--- src/rtl/seq_mag_comp.sv ---
// rtl/seq_mag_comp.sv - multi-cycle MSB-first magnitude comparator, early exit on first differing digit
module seq_mag_comp #(
    parameter int WIDTH = 16,
    parameter int DIGIT = 4
) (
    input  logic             clk,
    input  logic             rst,
    input  logic             start,
    input  logic             sgn,
    input  logic [WIDTH-1:0] a,
    input  logic [WIDTH-1:0] b,
    output logic             busy,
    output logic             done,
    output logic             gt,
    output logic             eq,
    output logic             lt
);

    localparam int NDIG = WIDTH / DIGIT;
    localparam int IDXW = (NDIG > 1) ? $clog2(NDIG) : 1;
    localparam logic [IDXW-1:0] TOP_IDX = IDXW'(NDIG - 1);

    typedef enum logic {IDLE, RUN} state_t;

    state_t            state;
    state_t            state_nx;
    logic [WIDTH-1:0]  a_r;
    logic [WIDTH-1:0]  b_r;
    logic              sgn_r;
    logic [IDXW-1:0]   idx;
    logic [DIGIT-1:0]  flip;
    logic [DIGIT-1:0]  dig_a;
    logic [DIGIT-1:0]  dig_b;
    logic              dig_gt;
    logic              dig_lt;
    logic              last;

    // Signed mode: flipping the sign bit of the top digit turns two's complement into offset binary
    always_comb begin
        flip            = '0;
        flip[DIGIT-1]   = sgn_r && (idx == TOP_IDX);
        dig_a           = a_r[idx*DIGIT +: DIGIT] ^ flip;
        dig_b           = b_r[idx*DIGIT +: DIGIT] ^ flip;
        dig_gt          = dig_a > dig_b;
        dig_lt          = dig_a < dig_b;
        last            = (idx == '0);
    end

    always_ff @(posedge clk) begin
        if (rst) state <= IDLE;
        else     state <= state_nx;
    end

    always_comb begin
        state_nx = state;
        case (state)
            IDLE: if (start) state_nx = RUN;
            RUN:  if (dig_gt || dig_lt || last) state_nx = IDLE;
            default: state_nx = IDLE;
        endcase
    end

    always_comb begin
        busy = (state == RUN);
    end

    always_ff @(posedge clk) begin
        if (rst) begin
            a_r   <= '0;
            b_r   <= '0;
            sgn_r <= 1'b0;
            idx   <= '0;
            done  <= 1'b0;
            gt    <= 1'b0;
            eq    <= 1'b0;
            lt    <= 1'b0;
        end else begin
            done <= 1'b0;
            case (state)
                IDLE: begin
                    if (start) begin
                        a_r   <= a;
                        b_r   <= b;
                        sgn_r <= sgn;
                        idx   <= TOP_IDX;
                        gt    <= 1'b0;
                        eq    <= 1'b0;
                        lt    <= 1'b0;
                    end
                end
                RUN: begin
                    if (dig_gt) begin
                        gt   <= 1'b1;
                        done <= 1'b1;
                    end else if (dig_lt) begin
                        lt   <= 1'b1;
                        done <= 1'b1;
                    end else if (last) begin
                        eq   <= 1'b1;
                        done <= 1'b1;
                    end else begin
                        idx  <= idx - IDXW'(1);
                    end
                end
                default: ;
            endcase
        end
    end

endmodule

--- config.mk ---
export PLATFORM = ihp-sg13g2
export DESIGN_NAME = seq_mag_comp
export DESIGN_NICKNAME = d
export VERILOG_FILES = /design/src/rtl/seq_mag_comp.sv
export SDC_FILE = /design/constraint.sdc
export NUM_CORES = 1
export LEC_CHECK = 0
export ABC_AREA = 0
export CELL_PAD_IN_SITES_DETAIL_PLACEMENT = 0
export CELL_PAD_IN_SITES_GLOBAL_PLACEMENT = 1
export CORE_ASPECT_RATIO = 1.75
export CORE_MARGIN = 17
export CORE_UTILIZATION = 35
export CTS_BUF_LIST = sg13g2_buf_8 sg13g2_buf_16
export CTS_CLUSTER_DIAMETER = 80
export DETAILED_ROUTE_END_ITERATION = 16
export DONT_BUFFER_PORTS = 1
export PLACE_DENSITY_LB_ADDON = 0.08
export SKIP_CTS_REPAIR_TIMING = 1
export SYNTH_ARGS = -nofsm -noshare
export SYNTH_HDL_FRONTEND = slang
export SYNTH_SLANG_ARGS = --single-unit
--- constraint.sdc ---
create_clock -name clk -period 1.6 [get_ports clk]
set_input_delay 0.08 -clock clk [delete_from_list [all_inputs] [get_ports clk]]
set_output_delay 0.08 -clock clk [all_outputs]
set_load 0.1 [all_outputs]
--- ihp-sg13g2_excerpts/config.mk ---
# Some lines of ihp-sg13g2/config.mk
# The design's config.mk overrides what is set with ?=.
export DONT_USE_CELLS += \
sg13g2_lgcp_1 \
sg13g2_sighold \
sg13g2_slgcp_1 \
sg13g2_dfrbp_2
export IO_PLACER_V ?= Metal2
export IO_PLACER_H ?= Metal3
export MIN_ROUTING_LAYER    ?= Metal2
export MAX_ROUTING_LAYER    ?= Metal5
--- ihp-sg13g2_excerpts/tech.lef ---
# Some lines of ihp-sg13g2/lef/sg13g2_tech.lef
LAYER Metal1
  TYPE ROUTING ;
  DIRECTION HORIZONTAL ;
  PITCH 0.42 ;
  WIDTH 0.16 ;
END Metal1
LAYER Metal2
  TYPE ROUTING ;
  DIRECTION VERTICAL ;
  PITCH 0.48 ;
  WIDTH 0.20 ;
END Metal2
LAYER Metal3
  TYPE ROUTING ;
  DIRECTION HORIZONTAL ;
  PITCH 0.42 ;
  WIDTH 0.20 ;
END Metal3
LAYER Metal4
  TYPE ROUTING ;
  DIRECTION VERTICAL ;
  PITCH 0.48 ;
  WIDTH 0.20 ;
END Metal4
LAYER Metal5
  TYPE ROUTING ;
  DIRECTION HORIZONTAL ;
  PITCH 0.42 ;
  WIDTH 0.20 ;
END Metal5
# Some lines of ihp-sg13g2/lef/sg13g2_stdcell.lef
SITE CoreSite
  CLASS CORE ;
  SIZE 0.48 BY 3.78 ;
END CoreSite
--- ihp-sg13g2_excerpts/setRC.tcl ---
# Some lines of ihp-sg13g2/setRC.tcl
# Resistance in kohm and capacitance in pF, per um of wire. Final timing uses extracted values instead.
set_layer_rc -layer Metal2 -resistance 2.53519E-03 -capacitance 1.69121E-04
set_layer_rc -layer Metal3 -resistance 1.54329E-03 -capacitance 1.82832E-04
set_layer_rc -layer Metal4 -resistance 6.31424E-04 -capacitance 1.66454E-04
set_layer_rc -layer Metal5 -resistance 6.84051E-04 -capacitance 8.57431E-05
set_wire_rc -signal -resistance 2.07259E-03 -capacitance 1.73072E-04
set_wire_rc -clock -resistance 2.48603E-03 -capacitance 1.44812E-04
--- ihp-sg13g2_excerpts/cells.lib ---
/* Parts of the Liberty data used for synthesis and timing (excerpt, values as in the source). It
   holds, for a selection of cell families, the type with the most instances after synthesis of run
   1. Some cells of the worst setup path after synthesis of run 1 are included. Delay tables are
   given for some arcs of that path. Everything else is left out. */
/* ihp-sg13g2/lib/sg13g2_stdcell_typ_1p20V_25C.lib */
library (sg13g2_stdcell_typ_1p20V_25C) {
  delay_model : table_lookup;
  capacitive_load_unit (1,pf);
  leakage_power_unit : "1pW";
  time_unit : "1ns";
  voltage_unit : "1V";
  nom_temperature : 25;
  nom_voltage : 1.2;
  operating_conditions (sg13g2_stdcell_typ_1p20V_25C) {
    process : 1;
    temperature : 25;
    voltage : 1.2;
  }
  lu_table_template (TIMING_DELAY_7x7ds1) {
    variable_1 : input_net_transition;
    variable_2 : total_output_net_capacitance;
  }
  cell (sg13g2_a21oi_1) {
    area : 9.072;
    cell_leakage_power : 114.477;
    pin (Y) {
      direction : "output";
      function : "!((A1*A2)+B1)";
    }
    pin (A1) {
      direction : "input";
      capacitance : 0.00301392;
    }
    pin (A2) {
      direction : "input";
      capacitance : 0.00304949;
    }
    pin (B1) {
      direction : "input";
      capacitance : 0.00287829;
    }
  }
  cell (sg13g2_buf_1) {
    area : 7.2576;
    cell_leakage_power : 110.317;
    pin (X) {
      direction : "output";
      function : "A";
    }
    pin (A) {
      direction : "input";
      capacitance : 0.00226339;
    }
  }
  cell (sg13g2_buf_16) {
    area : 45.36;
    pin (X) {
      direction : "output";
      function : "A";
      timing () {
        related_pin : "A";
        timing_sense : positive_unate;
        timing_type : combinational;
        cell_rise (TIMING_DELAY_7x7ds1) {
          index_1 ("0.0186, 0.0966, 0.174, 0.3294, 0.6408, 1.263, 2.5074");
          index_2 ("0.001, 0.3744, 0.624, 1.0368, 1.728, 2.88, 4.8");
          values ( \
            "0.0559696, 0.129942, 0.174003, 0.246122, 0.366899, 0.567565, 0.901839", \
            "0.09361, 0.168776, 0.212744, 0.284899, 0.405533, 0.606663, 0.940961", \
            "0.118026, 0.195208, 0.238981, 0.311206, 0.431669, 0.632459, 0.966917", \
            "0.153532, 0.234971, 0.278392, 0.350112, 0.470125, 0.670778, 1.00496", \
            "0.20233, 0.294003, 0.336776, 0.408536, 0.527923, 0.72739, 1.06152", \
            "0.267844, 0.375442, 0.419163, 0.490642, 0.60992, 0.808407, 1.14129", \
            "0.357741, 0.487835, 0.534002, 0.609052, 0.728364, 0.926306, 1.25873" \
          );
        }
      }
    }
    pin (A) {
      direction : "input";
      capacitance : 0.0170499;
    }
  }
  cell (sg13g2_dfrbpq_1) {
    area : 48.9888;
    cell_leakage_power : 510.516;
    pin (Q) {
      direction : "output";
      function : "IQ";
      timing () {
        related_pin : "CLK";
        timing_sense : non_unate;
        timing_type : rising_edge;
        cell_rise (TIMING_DELAY_7x7ds1) {
          index_1 ("0.0186, 0.0966, 0.174, 0.3294, 0.6408, 1.263, 2.5074");
          index_2 ("0.001, 0.0234, 0.039, 0.0648, 0.108, 0.18, 0.3");
          values ( \
            "0.156312, 0.221556, 0.264872, 0.336742, 0.456284, 0.655461, 0.98727", \
            "0.193883, 0.259702, 0.303134, 0.374646, 0.494267, 0.693571, 1.02603", \
            "0.219552, 0.28525, 0.328671, 0.400172, 0.519756, 0.718981, 1.05283", \
            "0.258003, 0.323679, 0.367198, 0.438686, 0.558207, 0.75734, 1.0894", \
            "0.313349, 0.378983, 0.422406, 0.494019, 0.613563, 0.812697, 1.14462", \
            "0.389671, 0.455303, 0.498808, 0.570266, 0.689911, 0.889149, 1.22102", \
            "0.492522, 0.55849, 0.601935, 0.673454, 0.793027, 0.992345, 1.32417" \
          );
        }
      }
    }
    pin (CLK) {
      direction : "input";
      capacitance : 0.00276968;
    }
    pin (D) {
      direction : "input";
      capacitance : 0.00141962;
    }
    pin (RESET_B) {
      direction : "input";
      capacitance : 0.00508666;
    }
    ff (IQ,IQN) {
      clear : "RESET_B'";
      clocked_on : "CLK";
      next_state : "D";
    }
  }
  cell (sg13g2_nand2_1) {
    area : 7.2576;
    cell_leakage_power : 81.2456;
    pin (Y) {
      direction : "output";
      function : "!(A*B)";
    }
    pin (A) {
      direction : "input";
      capacitance : 0.00288593;
    }
    pin (B) {
      direction : "input";
      capacitance : 0.00297812;
    }
  }
  cell (sg13g2_nor2b_1) {
    area : 9.072;
    cell_leakage_power : 130.258;
    pin (Y) {
      direction : "output";
      function : "!(A+!B_N)";
    }
    pin (A) {
      direction : "input";
      capacitance : 0.00292348;
    }
    pin (B_N) {
      direction : "input";
      capacitance : 0.00226593;
    }
  }
}
# Cells and area after synthesis of run 1, for the excerpt's cell types
[synth_cells_by_type] cell="nand2_1" count=70 total_area_um2=508.0
[synth_cells_by_type] cell="dfrbpq_1" count=40 total_area_um2=1959.6
[synth_cells_by_type] cell="a21oi_1" count=38 total_area_um2=344.7
[synth_cells_by_type] cell="nor2b_1" count=10 total_area_um2=90.7
[synth_cells_by_type] cell="buf_1" count=10 total_area_um2=72.6
[synth_cells_by_type] cell="buf_16" count=1 total_area_um2=45.4
[synth_cells_by_type] cell="other types (21)" count=57 total_area_um2=760.0
[synth_cells_by_type] cell="all cells" count=226 total_area_um2=3781.0

# Cell delays on the worst setup path before layout of run 1
# OpenSTA, ideal clock, no wires.
[synth_launch] kind="register to register" launch_clock_arrival_ns=0.0000
[synth_path_arcs] cell="dfrbpq_1" pins="CLK->Q" edge_in_out="rise->rise" input_slew_ns=0.0000 load_pF=0.0272 arc_delay_ns=0.2229
[synth_path_arcs] cell="buf_16" pins="A->X" edge_in_out="rise->rise" input_slew_ns=0.1182 load_pF=0.0594 arc_delay_ns=0.1123
[synth_path_arcs] cell="mux4_1" pins="S0->X" edge_in_out="rise->fall" input_slew_ns=0.0330 load_pF=0.0108 arc_delay_ns=0.2374
[synth_path_arcs] cell="xor2_1" pins="B->X" edge_in_out="fall->fall" input_slew_ns=0.0622 load_pF=0.0023 arc_delay_ns=0.1020
[synth_path_arcs] cell="or3_1" pins="C->X" edge_in_out="fall->fall" input_slew_ns=0.0438 load_pF=0.0051 arc_delay_ns=0.1357
[synth_path_arcs] cell="or3_1" pins="C->X" edge_in_out="fall->fall" input_slew_ns=0.0408 load_pF=0.0083 arc_delay_ns=0.1452
[synth_path_arcs] cell="or4_1" pins="B->X" edge_in_out="fall->fall" input_slew_ns=0.0502 load_pF=0.0031 arc_delay_ns=0.2003
[synth_path_arcs] cell="o21ai_1" pins="B1->Y" edge_in_out="fall->rise" input_slew_ns=0.0425 load_pF=0.0014 arc_delay_ns=0.0350
[synth_path_end] t_arrival_ns=1.1909 required_ns=1.4732 path_slack_ns=0.2823

==> results, run 1 <==
- In the final layout, the share of cells above drive strength 1 is 0.04983.
- The number of standard cells after synthesis is ~230.
- The total global routing track utilization is 0.05400.
- Data on the critical path is required at its endpoint by between 1.5 and 2 ns.
- The area growth from synthesis to layout is 22.65%.
- The total number of vias is 1600.
- The worst register-to-register path begins at idx[0].
- The worst setup path is launched from a flop.
- The antenna diode count is 0.
- The final max-slew violation count is 0.
- The number of hold violations in the final report is 12.
- Summing every instance area after synthesis gives 3781 um2.
- Setup violations remaining at the end of the flow were counted as 0.
- The setup path with the least slack is of type flop to flop.
- The top-area cell type share of the netlist area is 0.5183.
- In this run the deepest clock path goes through 2 buffers.
- The number of warning messages in the yosys log is 1.
- The buffering stage count on the worst path with inverters included is 2.
- The chip width is around 110 um.
- The number of nets still failing antenna checks after routing is 0.
- The final worst-path cycle share is 0.9331.
- The signal on the critical path passes through buf_1 > inv_1 > a21oi_1 > a22oi_1 > or3_1 > or4_1 > o21ai_1.
- The final layout net count is ~340.
- For this run, the register share of the synthesized area comes to 0.5183.
- The design draws roughly 2500 uW.
- For this design, the sink count on the clock tree is 40.
- The later pin in the worst-skew pair is clocked with a latency of approximately 0.17 ns.
- The launch point of the worst path is idx[0].
- STA classifies the critical path endpoint as a flop.
- For this run, the slowest stage of the critical path takes a little over 0.3 ns.
- The min-delay analysis places its worst path in the category input port to flop.
- At the end of routability-driven placement, the weighted congestion stood at about 0.48.
- By area the synthesized netlist is led by dfrbpq_1 (52%), nand2_1 (13%), a21oi_1 (9.1%).
- The number of antenna violations at the first check in global routing was 0.
- Entering global routing, the biggest net connects 44 pins.
- The number of global-route vias before repair was between 1500 and 2000.
- The via count normalized by instance count is 5.316.
- The number of top-level design ports is 41.
- The worst path in the final design needs a cycle of ~1.5 ns, including I/O delays and setup.
- The relative slew slack is 0.8331.
- Based on the critical path, the design can be clocked at up to approximately 670 MHz.
- Setup repair after global routing left no endpoint under its margin.
- Dividing the detail-routed wire length by the instance count gives around 24 um.
- The final non-filler cell total is approximately 300.
- For this run the aggregate overflow at the end of global routing stands at 0.
- The max-fanout violation count came to 0.
- For this configuration, the core starts out at a cell density of 0.3653.
- The half-perimeter wire length after placement is roughly 5300 um.
- Clock tree synthesis inserted a total of 9 buffers.
- The clock-pin slew of the registers on the worst-case setup and hold paths is roughly 0.030 ns.
- The post-placement cell count is roughly 270.
- The area of the die is around 19000 um2.
- In this run the standard cell core region covers 10350 um2.
- The standard-cell row count is 35.
- The sequential cells in the finished layout cover a total of ~2000 um2.
- The endpoint arrival time on the critical path is approximately 1.5 ns.
- In this run the mean area of a mapped cell was between 15 and 20 um2.
- The first TritonRoute pass finished after 4 iterations.
- Once placement finished, the instance area stood at between 4000 and 5000 um2.
- The standby leakage power is about 0.38 uW.
- The total length of routed wires is just over 7000 um.
- The TritonCTS clock tree is built.
- Hold timing on the final database bottoms out at a slack of -0.03770 ns.
- After synthesis the netlist holds a flip-flop and latch count of 40.
- The count of inserted tapcells is 0.
- The total negative slack for setup checks is 0 ns.
- The final reports fail on negative hold slack.
- The count of filler cells inserted in the layout is 652.
- At the pin with the least slew margin, the transition time is ~0.42 ns.
- The area used by multi-input combinational logic is roughly 1600 um2.
- The first routing iteration left 80 violations.
- The slowest cell on the critical path is dfrbpq_1.
- The count of H-tree levels built during CTS is 3.
- The flow ran to the end, but the final reports show violations.
- Across the VDD grid, the largest voltage drop is 3.498 mV.
- The max-cap check violation count is 0.
- The cell type contributing the most total cell area after synthesis is dfrbpq_1.
- The first global-routing pass estimated ~11000 um of wire.
- The largest fanout of any net on the critical path is 7.
- The number of remaining DRC errors is 0.
- The cell class contributing the biggest share of worst-path delay is simple AND/OR/NAND/NOR gates.
- The worst hold path startpoint is rst.
- The die is 171.5 um tall.
- The library cell used as clock root buffer is buf_8.
- In the layout the commonest cells are nand2_1 (70), dfrbpq_1 (40), tiehi (40).
- The areal power density over the cells is between 500 and 600 nW/um2.
- For the final database, setup skew stands at about 0.0037 ns.
- The count of input and output buffers is 0.
- The most common cell after layout, fill and taps aside is nand2_1.
- Synthesis instantiated 27 different standard cells from the library.
- Once layout is done, the placed cells without fillers occupy 4638 um2.
-- routing by layer --
layer | wire (um) | global-route usage | part of all wire | vias up
Metal5 | 0 | 0 | 0 | -
Metal4 | 93 | 0 | 0.013 | 0
Metal3 | 2569 | 0.06983 | 0.35 | 21
Metal2 | 4584 | 0.1563 | 0.63 | 665
Metal1 | - | - | - | 914
-- report_power, final --
group          switching (uW)  internal [uW]
clock                     263            412
sequential               37.1           1440
combinational             169            161
-- worst register-to-register path: cells and delay by family, from the launching register on --
family	cells	stage delay, ns
AOI/OAI and AO/OA	3	0.26
buffers and inverters	2	0.38
DFF	1	0.31
and+or+nand+nor	2	0.40
-- state kept, by name, summed over array words and instances, names as in the netlist --
name and flops:
sgn_r 1, busy 1, idx 2, a_r 16, done 1, eq 1, lt 1, b_r 16
gt 1
-- cells by family after synthesis --
group / count (synthesis) / share of synthesized area
AND/OR/NAND/NOR: 107 / 0.2251
AO/OA/AOI/OAI: 50 / 0.1271
flip-flops: 40 / 0.5183
buffers and inverters: 18 / 0.04847
multiplexers: 9 / 0.07534
XOR/XNOR: 1 / 0.003839
other: 1 / 0.001920
-- path summary, 6_finish.rpt --
path         slack [ns]       to  cells after the start
max                0.11     busy                      7
min               -0.04  a_r[10]                      1
max reg2reg        0.11     busy                      7
min reg2reg        0.29       eq                      2
-- synthesized netlist by cell type, drive strengths merged --
cell     n
nand2   70
dfrbpq  40
a21oi   38
buf     14
nor2b   10
nor2     9
a22oi    6
mux4     6
inv      4
nand2b   4
a21o     3
and2     3
mux2     3
nor3     3
nand3b   2
o21ai    2
or2      2
or3      2
a221oi   1
nand3    1
or4      1
tiehi    1
xor2     1
-- cell type report --
cell class                      count  area share
Sequential cell                    40      0.4225
Multi-Input combinational cell    167      0.3517
Timing Repair Buffer               41      0.1127
Tie cell                           40     0.06260
Clock buffer                        9     0.04577
Inverter                            4    0.004695
-- metrics by stage --
step,setup WS [ns],utilization
final,0.1070,0.4480
after global routing,0.002348,0.4480
after CTS,0.1055,0.4102
after detailed placement,0.1300,0.3897
after global placement,0.1892,0.3897
after floorplan,0.2823,-
No activity file was read; power rests on OpenSTA's default activity.
==> run 2: changes to the inputs <==
- CORE_MARGIN: 17 -> 20
- CTS_CLUSTER_DIAMETER: 80 -> 200
- MAX_ROUTING_LAYER: not set -> Metal4
==> run 2 against run 1 <==
  * Sequential share of layout area fell by 0.75 points
  * Highest routed layer unchanged
  * Clock power fell by 0.6%
  * First-iteration DRC count rose by 2.5%
  * Die area rose by 9.0%
  * The flow finishes with violations (max-fanout violations)
  * Power rose by 0.26%
  * Clock skew fell by 0.0014 ns
  * Largest power group unchanged
  * Combinational power rose by 2%
  * Via count rose by 4.8%
  * Critical path depth did not move
  * Sequential power barely moved
==> results, run 2 (same netlist as run 1, synthesis figures left out) <==
- The startpoint kind of the worst setup timing path is a flop.
- The worst-case register-to-register setup slack is 0.13 ns (+0.03 ns).
- The number of top-level design ports came to 41 (unchanged).
- The delay contributed by the slowest stage of the critical path is 0.30 ns (about the same).
- The insertion delay to the later sink of the worst-skew pair is 0.17 ns (about the same).
- The type of the most critical hold path is input port to flop.
- The cell count of the worst reg-to-reg path is 7 (unchanged).
- The total stage count of the critical path is 7 (unchanged).
- The violation count after the first detailed-route iteration was 82 (+2.5%).
- The count of H-tree levels built during CTS is 3 (unchanged).
- The cell depth of the worst hold path is 2 (+1).
- The standby leakage power is 0.3682 uW (-1.9%).
- The areal power density over the cells is 526.9 nW/um2 (-1.5%).
- The sort of element at the end of the critical path is a flop.
- The count of input and output buffers is 0 (unchanged).
- Clock tree synthesis selected as its root buffer the cell buf_8.
- The ratio of cells with drive above 1 in the final layout is 0.04248 (-0.007350).
- The final non-filler cell total is 306 (+1.7%).
- The number of nets still failing antenna checks after routing came to 0 (unchanged).
- The post-placement cell count came to 269 (+0.37%).
- The final worst-path cycle share was 0.9157 (-0.01746).
- The transition time at the pin with the least slew margin is 0.4325 ns (+0.01413 ns).
- The library cells used most frequently in the layout, excluding fill and tap cells, are nand2_1 (70), dfrbpq_1 (40), tiehi (40).
- The endpoint arrival time on the critical path is 1.52 ns (about the same).
- The first-pass iteration count of the detailed router is 4 (unchanged).
- The total global routing track utilization is 0.07019 (+0.01619).
- The routed wire length per instance is 24.66 um (+2.4%).
- The largest fanout of any net on the critical path is 7 (unchanged).
- Traced cell by cell, the critical path runs through buf_1 > inv_1 > a21oi_1 > a22oi_1 > nor3_1 > a21o_1 > o21ai_1.
- The startpoint identified for the worst register-to-register timing path is idx[0].
- Grouping stages by cell kind, the critical path spends the most delay in compound AO/OA/AOI/OAI gates.
- The final layout net count was 344 (+1.5%).
- The slowest cell on the critical path is dfrbpq_1.
- The total length of routed wires is 7545 um (+4.1%).
- The final worst slack is 0.1349 ns (+0.02793 ns).
- The antenna diode count is 0 (unchanged).
- The placeable core region is 10350 um2 (unchanged).
- The number of remaining DRC errors came to 0 (unchanged).
- The data required time of the critical path is 1.65 ns (about the same).
- The relative slew slack was 0.8275 (-0.005636).
- The max-fanout violation count is 1 (+1).
- The worst IR drop on VDD came to 5.979 mV (+71%).
- The total clock sinks is 40 (unchanged).
- The half-perimeter wire length after placement was 5497 um (+3.8%).
- The worst clock skew is 0.002225 ns (-0.001446 ns).
- The critical path start-end classification is flop to flop.
- The clock tree buffer depth came to 2 (unchanged).
- The die outline height was 177.5 um (+3.5%).
- The largest registers in the layout are a_r (16), b_r (16), idx (2).
- The flow ran to the end, but the final reports show violations.
- The total clock buffers created by CTS is 9 (unchanged).
- The number of global-route vias before repair came to 1633 (-4.8%).
- The total negative slack for setup checks is 0 ns (unchanged).
- The maximum number of pins on one net before global-route repair was 44 (unchanged).
- The count of inserted tapcells was 0 (unchanged).
- The final reports fail on max-fanout violations.
- The number of setup violations in the final report came to 0 (unchanged).
- The fmax was 682.5 MHz (+1.9%).
- The starting density of the core is 0.3653 (unchanged).
- The area of the die is 21050 um2 (+9.0%).
- The routability congestion estimate from global placement is 0.6096 (+27%).
- The via count normalized by instance count is 5.477 (+3.0%).
- The final max-slew violation count is 0 (unchanged).
- The global-route wire length before repair is 10960 um (+0.53%).
- The number of hold violations in the final report came to 0 (-12).
- The clock-pin slew of the registers on the worst-case setup and hold paths is 0.03 ns (about the same).
- The TritonCTS clock tree is built.
- The capture point of the worst path is gt.
- The chip width is 118.6 um (+5.3%).
- The worst setup slack after placement is 0.1524 ns (+0.02234 ns).
- The max-cap check violation count is 0 (unchanged).
- In this run the worst setup path begins at idx[0].
- The number of antenna violations at the first check in global routing is 0 (unchanged).
- The terminus of the critical flop-to-flop path is gt.
- The end-of-flow core utilization is 0.4561 (+0.008063).
- The buffering stage count on the worst path with inverters included is 2 (unchanged).
- The synthesis-to-layout area growth is 24.86%.
- Setup repair after global routing left no endpoint under its margin.
- The total congestion overflow after global routing is 0 (unchanged).
- The standard-cell row count is 35 (unchanged).
- Leaving out fill and tap cells, the most frequent cell in the layout is nand2_1.
- The final period demand of the worst path is 1.465 ns (-0.02793 ns).
- The total number of vias came to 1676 (+4.8%).
## run 2: changes by cell type in the layout (fill, tap and decap cells not counted), sizes merged
cell         before  now
dlygate4sd3      24   28
buf              26   27
## run 2: worst min path at each step
| stage | startpoint | endpoint | slack (ns) |
|---|---|---|---|
| final | a[0] | a_r[0] | 0.02 |
| after global routing | a[1] | a_r[1] | 0.007 |
| after CTS | rst | a_r[7] | -0.03 |
| after detailed placement | rst | a_r[15] | 0.16 |
| after global placement | rst | a_r[15] | 0.15 |
| after floorplan | a[15] | a_r[15] | 0.18 |
## run 2: cell type report
class                           instances  area (um2)
Tie cell                               40       290.3
Sequential cell                        40        1960
Clock buffer                            9       212.3
Multi-Input combinational cell        167        1631
Timing Repair Buffer                   46       606.0
Fill cell                             658        5630
Inverter                                4       21.77
## run 2: stage by stage
| step | hold WS (ns) | area (um2) | power, uW |
|---|---|---|---|
| after floorplan | 0.1819 | 4064 | 1736 |
| after global placement | 0.1543 | 4052 | 1781 |
| after detailed placement | 0.1565 | 4052 | 1781 |
| after CTS | -0.03117 | 4264 | 2463 |
| after global routing | 0.006942 | 4721 | 2586 |
| final | 0.01553 | 4721 | 2487 |
## run 2: routing by layer
| layer | wire [um] | global-route usage | vias to the layer above |
|---|---|---|---|
| Metal5 | 0 | - | - |
| Metal4 | 107 | 0.001140 | 0 |
| Metal3 | 2807 | 0.06380 | 22 |
| Metal2 | 4630 | 0.1478 | 726 |
| Metal1 | - | - | 928 |
## run 2: where the power goes
group | total [uW] | switching [uW] | internal, uW
logic | 338 | 168 | 169
registers | 1480 | 40.6 | 1440
clock network | 671 | 258 | 412
